===== src/rtl/mips_pkg.sv =====
// Shared MIPS datapath constants: instruction geometry, PC step and the
// opcode encodings that the fetch stage and the control decoder agree on.
package mips_pkg;
  localparam int          INSTR_W  = 32;
  localparam int          OPCODE_W = 6;
  localparam logic [31:0] PC_STEP  = 32'd4;

  localparam logic [OPCODE_W-1:0] OP_RTYPE = 6'b000000;
  localparam logic [OPCODE_W-1:0] OP_ADDIU = 6'b001001;
  localparam logic [OPCODE_W-1:0] OP_LW    = 6'b100011;
  localparam logic [OPCODE_W-1:0] OP_SW    = 6'b101011;
  localparam logic [OPCODE_W-1:0] OP_ORI   = 6'b001101;
endpackage


===== src/rtl/fetch_fifo.sv =====
// Small synchronous FIFO for {pc, instr} pairs. Flush empties it in one cycle;
// storage is reset so the head reads as zero out of reset.
module fetch_fifo #(
  parameter int WIDTH = 64,
  parameter int DEPTH = 2
) (
  input  logic                       clk,
  input  logic                       rst_n,
  input  logic                       push,
  input  logic [WIDTH-1:0]           wdata,
  input  logic                       pop,
  input  logic                       flush,
  output logic [WIDTH-1:0]           rdata,
  output logic [$clog2(DEPTH):0]     count,
  output logic                       empty,
  output logic                       full
);
  localparam int AW = $clog2(DEPTH);
  localparam int CW = AW + 1;

  logic [WIDTH-1:0] mem [DEPTH];
  logic [AW-1:0]    rd_ptr, wr_ptr;
  logic             do_push, do_pop;

  assign empty   = (count == '0);
  assign full    = (count == CW'(DEPTH));
  assign do_pop  = pop & ~empty;
  assign do_push = push & (~full | do_pop);
  assign rdata   = mem[rd_ptr];

  always_ff @(posedge clk or negedge rst_n) begin
    if (!rst_n) begin
      rd_ptr <= '0;
      wr_ptr <= '0;
      count  <= '0;
      for (int i = 0; i < DEPTH; i++) mem[i] <= '0;
    end else begin
      if (do_push) mem[wr_ptr] <= wdata;
      if (flush) begin
        rd_ptr <= '0;
        wr_ptr <= '0;
        count  <= '0;
      end else begin
        if (do_push) wr_ptr <= wr_ptr + AW'(1);
        if (do_pop)  rd_ptr <= rd_ptr + AW'(1);
        count <= count + CW'(do_push) - CW'(do_pop);
      end
    end
  end
endmodule


===== src/rtl/instr_fetch.sv =====
// Instruction fetch: PC, credit-based imem requests (1-cycle memory), and a
// prefetch FIFO presented to decode via valid/ready. Redirect flushes everything.
module instr_fetch
  import mips_pkg::*;
#(
  parameter logic [31:0] RESET_PC = 32'h0000_0000,
  parameter int          DEPTH    = 2
) (
  input  logic                clk,
  input  logic                rst_n,
  output logic                imem_req,
  output logic [31:0]         imem_addr,
  input  logic [INSTR_W-1:0]  imem_rdata,
  input  logic                redirect,
  input  logic [31:0]         redirect_pc,
  output logic                id_valid,
  input  logic                id_ready,
  output logic [INSTR_W-1:0]  id_instr,
  output logic [31:0]         id_pc,
  output logic [OPCODE_W-1:0] id_opcode
);
  localparam int CW  = $clog2(DEPTH) + 1;
  localparam int CW1 = CW + 1;
  localparam logic [CW:0] DEPTH_L = CW1'(DEPTH);

  logic                   started, inflight, kill;
  logic [31:0]            pc, req_pc;
  logic                   pop, push, fifo_empty, fifo_full;
  logic [CW-1:0]          count;
  logic [CW:0]            occ, lim;
  logic [32+INSTR_W-1:0]  head;

  assign id_valid = ~fifo_empty;
  assign pop      = id_valid & id_ready;
  // A response from a request issued during a redirect window is never kept.
  assign push     = inflight & ~kill;

  // Credit: buffered + in-flight, less what leaves this cycle, must stay below DEPTH.
  assign occ      = {1'b0, count} + {{CW{1'b0}}, inflight};
  assign lim      = DEPTH_L + {{CW{1'b0}}, pop};
  assign imem_req = started & ~redirect & ~(fifo_full & ~pop) & (occ < lim);
  assign imem_addr = pc;

  always_ff @(posedge clk or negedge rst_n) begin
    if (!rst_n) begin
      pc       <= RESET_PC;
      req_pc   <= RESET_PC;
      started  <= 1'b0;
      inflight <= 1'b0;
      kill     <= 1'b0;
    end else begin
      started  <= 1'b1;
      inflight <= imem_req;
      kill     <= redirect;
      if (imem_req) req_pc <= pc;
      if (redirect)      pc <= redirect_pc & ~32'h3;
      else if (imem_req) pc <= pc + PC_STEP;
    end
  end

  fetch_fifo #(.WIDTH(32 + INSTR_W), .DEPTH(DEPTH)) u_fifo (
    .clk   (clk),
    .rst_n (rst_n),
    .push  (push),
    .wdata ({req_pc, imem_rdata}),
    .pop   (pop),
    .flush (redirect),
    .rdata (head),
    .count (count),
    .empty (fifo_empty),
    .full  (fifo_full)
  );

  assign id_pc     = head[32+INSTR_W-1:INSTR_W];
  assign id_instr  = head[INSTR_W-1:0];
  assign id_opcode = id_instr[INSTR_W-1:INSTR_W-OPCODE_W];
endmodule

===== config.mk =====
export PLATFORM = ihp-sg13g2
export DESIGN_NAME = instr_fetch
export DESIGN_NICKNAME = d
export VERILOG_FILES = /design/src/rtl/mips_pkg.sv /design/src/rtl/fetch_fifo.sv /design/src/rtl/instr_fetch.sv
export SDC_FILE = /design/constraint.sdc
export NUM_CORES = 1
export LEC_CHECK = 0
export BUFFER_PORTS_ARGS = -buffer_cell sg13g2_buf_2
export CORE_MARGIN = 20
export CORE_UTILIZATION = 52
export CTS_BUF_LIST = sg13g2_buf_8
export DETAILED_ROUTE_END_ITERATION = 10
export GPL_TIMING_DRIVEN = 0
export PLACE_DENSITY = 0.85
export SLEW_MARGIN = 30
export SYNTH_ARGS = -nofsm -noshare
export SYNTH_HDL_FRONTEND = slang
export SYNTH_SLANG_ARGS = --single-unit

===== constraint.sdc =====
create_clock -name clk -period 1.15 [get_ports clk]
set_input_delay 0 -clock clk [delete_from_list [all_inputs] [get_ports clk]]
set_output_delay 0 -clock clk [all_outputs]
set_load 0.005 [all_outputs]

==> results of run 1 <==
[cell type report]
class	instances	area [sq um]	share of cell area, %
inverters	8	70.8	0.299
flip-flops and latches	191	9390	39.6
clock inverters	2	10.9	0.0459
multi-input cells	434	6100	25.7
clock buffers	49	1160	4.88
plain buffers	45	987	4.17
repair buffers	406	5940	25.1
tie cells	5	36.3	0.153
[layout by cell type, fill, tap and decap left out, types with 4 or more instances in the layout]
cell	n
nand2b_1	5
dfrbpq_1	173
nand2_1	38
xor2_1	7
or4_1	17
and2_1	5
buf_2	176
buf_8	77
o21ai_1	46
buf_1	117
inv_1	7
nand3_1	27
dlygate4sd3_1	64
nor2b_1	13
buf_16	59
buf_4	7
nand2_2	5
a21oi_1	9
nand4_1	8
dfrbpq_2	18
mux2_1	212
xnor2_1	8
nor2_1	9
tielo	4
[worst max-delay path, delay by kind of cell, from the launching register on]
family,cells,cell delay [ns]
and+or+nand+nor,2,0.27
AOI/OAI and AO/OA,2,0.19
DFF,1,0.18
buffers and inverters,7,0.60
[what timing repair did]
| action | 4_1_cts | 5_1_grt |
|---|---|---|
| gates resized for setup | 204 | 94 |
| hold endpoints to repair | 98 | 0 |
| hold buffers | 64 | 0 |
| pin swaps | 26 | 26 |
| endpoints found under the setup margin | 245 | 221 |
| setup buffers | 66 | 53 |
[kinds of logic after synthesis]
family / Yosys count / share of synthesized area (%)
AOI/OAI and AO/OA: 60 / 3.46
xor gates and xnor gates: 15 / 1.35
buffers and inverters: 71 / 4.47
DFF: 191 / 58.0
muxes: 213 / 23.9
other: 2 / 0.0899
and+or+nand+nor: 146 / 8.72
[worst paths after layout]
kind / from / slack (ns) / endpoint / cells after the start
worst max-delay path: u_fifo.count[1]$_DFF_PN0_ / -0.23 / imem_addr[30]$_DFFE_PN0P_ / 11
worst min-delay path: redirect / 0.06 / imem_addr[8]$_DFFE_PN0P_ / 3
worst max register to register: u_fifo.count[1]$_DFF_PN0_ / -0.23 / imem_addr[30]$_DFFE_PN0P_ / 11
worst min register to register: req_pc[26]$_DFFE_PN0P_ / 0.31 / req_pc[26]$_DFFE_PN0P_ / 2
max in group asynchronous: rst_n / 0.13 / u_fifo.mem[86]$_DFFE_PN0P_ / 6
min in group asynchronous: rst_n / 0.28 / u_fifo.mem[127]$_DFFE_PN0P_ / 3
[report_power, final]
group | total [mW] | internal [mW] | switching (mW)
clock network | 5.04 | 3.13 | 1.91
logic | 3.70 | 2.37 | 1.33
registers | 12.1 | 11.3 | 0.768
total | 20.8 | 16.8 | 4.02
[registers in the layout (all words and copies together), names as in the netlist]
register,flops
u_fifo.mem,124
imem_addr,30
req_pc,30
u_fifo.count,2
inflight,1
kill,1
started,1
u_fifo.rd_ptr,1
u_fifo.wr_ptr,1
[stage by stage]
step	TNS [ns]	hold slack, ns	power (mW)	instance area, sq um	setup WS, ns
2_1_floorplan	-0.238	0.0322	13.5	16200	-0.0382
5_1_grt	-31.35	0.0422	21.5	23700	-0.269
3_5_place_dp	-67.45	0.117	15.0	18100	-0.609
3_3_place_gp	-262.30	0.112	14.8	17700	-1.33
4_1_cts	-12.88	0.0105	20.4	22600	-0.181
6_report	-18.70	0.0553	20.8	23700	-0.227
[metal layers]
layer / share of wire [%] / vias up / track usage [%]
Metal2: 53 / 3498 / 26.5
Metal3: 42 / 306 / 16.0
Metal4: 5.2 / 6 / 0.448
Metal5: 0.11 / - / 0
Metal1: - / 3527 / -
==> results.cfg, run 1 <==
[power_and_ir_drop]
p_per_area_mw_per_mm2 = 879
p_leak_nw = 686
irDropWorstVdd_uv = 10300

[logic_synthesis]
synth.most_common_cell = mux2_1
synth_area_per_cell_sq_um = 23.1
syn_inst = 698
netlist_top_cells_count = mux2_1 (212), dfrbpq_1 (191), o21ai_1 (46)
yosysUniqueCellTypes = 33
ys_top_cells_by_area = dfrbpq_1 (58%), mux2_1 (24%), o21ai_1 (2.6%)
synth_seq_area_share_pct = 58.0
synth-seq-cells = 191
yosysWarnings = 1
yosysTopAreaCell = dfrbpq_1
ys.flop_type = dfrbpq_1
syn-cell-area_sq_mm = 0.0161
yosysTopAreaCellShare_pct = 58.0

[flow_run]
drv_cap = 0

[cts]
cts_tree = built
numCtsBuffers = 49
clk_latency_ns = 0.31
cts_root_buffer = buf_8
h-tree-depth = 5
clkTransAtPathRegs_ns = 0.03
cts_buffer_depth = 3
clock_sinks = 191

[sta]
hold_viol = 0
final.period_utilization_pct = 120
worst_slew_pin_slew_ns = 0.259
fmax_ghz = 0.726
drv_fanout = 1
setup_slack_ns = -0.227
skew_ns = 0.00982
relSlewSlack_pct = 89.7
final-setup-viol-count = 177
rsz0062_at_grt = yes
fin_crit_ns = 1.38
slew_viol_final = 0

[worst_setup_path]
crit_path_top_delay_cell = or4_1
crit_chain = buf_8 -> buf_8 -> buf_16 -> a21oi_2 -> o21ai_1 -> buf_2 -> buf_8 -> buf_8 -> buf_2 -> or4_1 -> nand3_1
critPathMaxFanout = 4
worst-setup-path-type = flip-flop to flip-flop
cpMostUsedCell = buf_8
cp.required_ns = 1.33
end_kind = flip-flop
max_stage_delay_ns = 0.21
worstSetupStartpointType = flip-flop
critPathArrivalTime_ns = 1.56

[detailed_routing]
route.metal4.wl_mm = 2.13
wire_per_inst_microns = 35.8
drt_iter0_drc = 495
drt-total-wl_mm = 40.8
firstDrtPassIters = 5
vias_per_cell = 6.44
route.detailed.drc = 0
vias = 7337
wl_metal2_mm = 21.6
ant_nets = 0
wl_metal3_mm = 17.0

[final_layout]
final_cells = 1140
drive_above_1_share_pct = 31.7
nets = 1208
syn2layout_area_growth_pct = 46.8
fill_cells = 913
fin_util_pct = 79.3
antennaDiodeCount = 0

[floorplan]
core_area_sq_mm = 0.0299
fp.dieW_microns = 216
io_pins = 172
dieArea_sq_mm = 0.0467
die_h_microns = 216
initial_core_util_pct = 54.0
taps = 0
rows = 45

[placement]
numPortBuffers = 164
place_congestion = 0.576
dp_hpwl_mm = 24.8
placed_cells = 932

[grt]
grt_max_degree = 17
antenna_found_initial = 0
gr-total-overflow = 0
grt_usage_pct = 10.4
grt_pass1_wl_mm = 55.9
grt_pass1_vias = 7407

[min_path]
hp-class = input pin to flip-flop

[run_status]
outcome = finished, violations left
violations = max-fanout violations, negative setup slack
Power figures use the tool's default switching activity.
==> run 2, diff against run 1 <==
Settings changed: BUFFER_PORTS_ARGS -buffer_cell sg13g2_buf_2 to -buffer_cell sg13g2_buf_1, RECOVER_POWER set to 100.
==> run 2 against run 1 <==
The run ends with negative hold slack, max-fanout violations, negative setup slack unresolved. Die area did not move. Routed wire length fell by 3.0%. Via count down 1.3%. Clock skew is 0.0012 ns lower. Total power down 1.3%. Combinational power down 7.0%. First-iteration DRC count fell by 11%.
==> results.cfg, run 2 (synthesized netlist as in run 1, its figures left out) <==
[run_status]
outcome = finished, violations left
violations = negative hold slack, max-fanout violations, negative setup slack

[final_layout]
drive_above_1_share_pct = 18.1
largest_register_ffs = 124
nets = 1193
antennaDiodeCount = 0
multi_input_area_sq_mm = 0.00611
final_common_cell = buf_1
syn2layout_area_growth_pct = 42.6
regArea_sq_mm = 0.00937
final_cells = 1125
final_cell_mix = buf_1 (252), mux2_1 (210), dfrbpq_1 (184)
largest_register = u_fifo.mem
fill_cells = 993

[sta]
slew_viol_final = 0
relSlewSlack_pct = 89.5
setup_slack_ns = -0.240
final-setup-viol-count = 180
final.period_utilization_pct = 121
hold_ws_ns = -0.165
skew_ns = 0.00859
rsz0062_at_grt = yes
worst_slew_pin_slew_ns = 0.264
fmax_ghz = 0.720
drv_fanout = 1
hold_viol = 1
fin_crit_ns = 1.39

[cts]
cts_buffer_depth = 3
cts_root_buffer = buf_8
h-tree-depth = 5
clk_latency_ns = 0.32
ctsHoldBuffers = 63
cts_tree = built
numCtsBuffers = 49
clkTransAtPathRegs_ns = 0.03
clock_sinks = 191

[detailed_routing]
route.detailed.drc = 0
drt_iter0_drc = 441
vias_per_cell = 6.44
ant_nets = 0
drt-total-wl_mm = 39.5
wire_per_inst_microns = 35.1
vias = 7245
firstDrtPassIters = 5

[placement]
place_ws_ns = -0.615
place_congestion = 0.575
numPortBuffers = 164
placed_cells = 933
dp_hpwl_mm = 24.3

[floorplan]
fp.dieW_microns = 216
initial_core_util_pct = 54.0
taps = 0
core_area_sq_mm = 0.0299
dieArea_sq_mm = 0.0467
io_pins = 172
die_h_microns = 216
rows = 45

[min_path]
hold_depth = 1
hp-class = input pin to flip-flop
whs_endpoint = kill$_DFF_PN0_
holdCritStartpoint = redirect

[power_and_ir_drop]
p_leak_nw = 702
irDropWorstVdd_uv = 15800
p_per_area_mw_per_mm2 = 892

[grt]
grt_pass1_vias = 7532
grt_max_degree = 17
antenna_found_initial = 0
gr-total-overflow = 0
grt_usage_pct = 10.8
grt_pass1_wl_mm = 57.6

[worst_setup_path]
reg2reg_to = req_pc[5]$_DFFE_PN0P_
worstSetupStartpointType = flip-flop
worst-setup-path-type = flip-flop to flip-flop
end_kind = flip-flop
rr_worst_depth = 12
critPathMaxFanout = 8
r2r_start = u_fifo.count[1]$_DFF_PN0_
cp.required_ns = 1.34
critPathArrivalTime_ns = 1.58
reg2reg_slack_ns = -0.24

[flow_run]
drv_cap = 0
run 2: power breakdown:
| group | total [mW] | switching [mW] | internal (mW) |
|---|---|---|---|
| combinational | 3.44 | 1.27 | 2.16 |
| clock | 5.05 | 1.92 | 3.13 |
| sequential | 12.1 | 0.765 | 11.3 |
| total | 20.5 | 3.96 | 16.6 |
run 2: timing repair:
item / CTS / global route
gates cloned: 0 / 0
endpoints found under the setup margin: 237 / 249
pin swaps: 5 / 17
setup buffers: 73 / 36
resized for setup: 204 / 83
endpoints found under the hold margin: 98 / 1
run 2: worst max-delay path: stages (launching register included):
cell and delay (ns):
dfrbpq_2 0.22, buf_8 0.09, inv_8 0.02, and3_2 0.10, o21ai_1 0.10, buf_2 0.11, buf_8 0.08, buf_16 0.07
buf_4 0.09, buf_16 0.07, buf_16 0.06, buf_16 0.07, mux2_1 0.18
run 2: worst max-delay path by stage:
stage | from | slack, ns | cells past startpoint | to
after floorplan | imem_addr[2]$_DFFE_PN0P_ | -0.04 | 8 | imem_addr[26]$_DFFE_PN0P_
after global placement | rst_n | -3.43 | 1 | u_fifo.mem[30]$_DFFE_PN0P_
after detailed placement | u_fifo.count[1]$_DFF_PN0_ | -0.61 | 11 | req_pc[19]$_DFFE_PN0P_
after CTS | u_fifo.count[1]$_DFF_PN0_ | -0.20 | 12 | imem_req
after global routing | u_fifo.count[1]$_DFF_PN0_ | -0.27 | 12 | req_pc[5]$_DFFE_PN0P_
final | u_fifo.count[1]$_DFF_PN0_ | -0.24 | 12 | req_pc[5]$_DFFE_PN0P_
run 2: cell type report:
type | instances | share of cell area (%)
Tie cell | 5 | 0.158
Clock inverter | 2 | 0.0473
Clock buffer | 49 | 5.02
Buffer | 40 | 3.66
Multi-Input combinational cell | 434 | 26.5
Sequential cell | 191 | 40.7
Timing Repair Buffer | 396 | 23.6
Inverter | 8 | 0.307
run 2: metal layers:
layer | vias to the layer above | track usage [%] | routed length, microns | part of all wire (%)
Metal5 | - | 0 | 16 | 0.040
Metal4 | 6 | 0.374 | 2260 | 5.7
Metal3 | 303 | 16.4 | 16500 | 42
Metal2 | 3451 | 27.6 | 20700 | 52
Metal1 | 3485 | - | - | -
run 2: per-stage QoR:
step                cell area, sq um  util [%]  power (mW)  setup TNS [ns]
floorplan                      16200         -        13.5          -0.238
global placement               17400      58.1        14.7         -663.44
detailed placement             17900      59.7        14.7          -68.68
CTS                            22500      75.5        20.2          -18.04
global route                   23000      77.1        21.3          -33.24
finish                         23000      77.1        20.5          -21.69
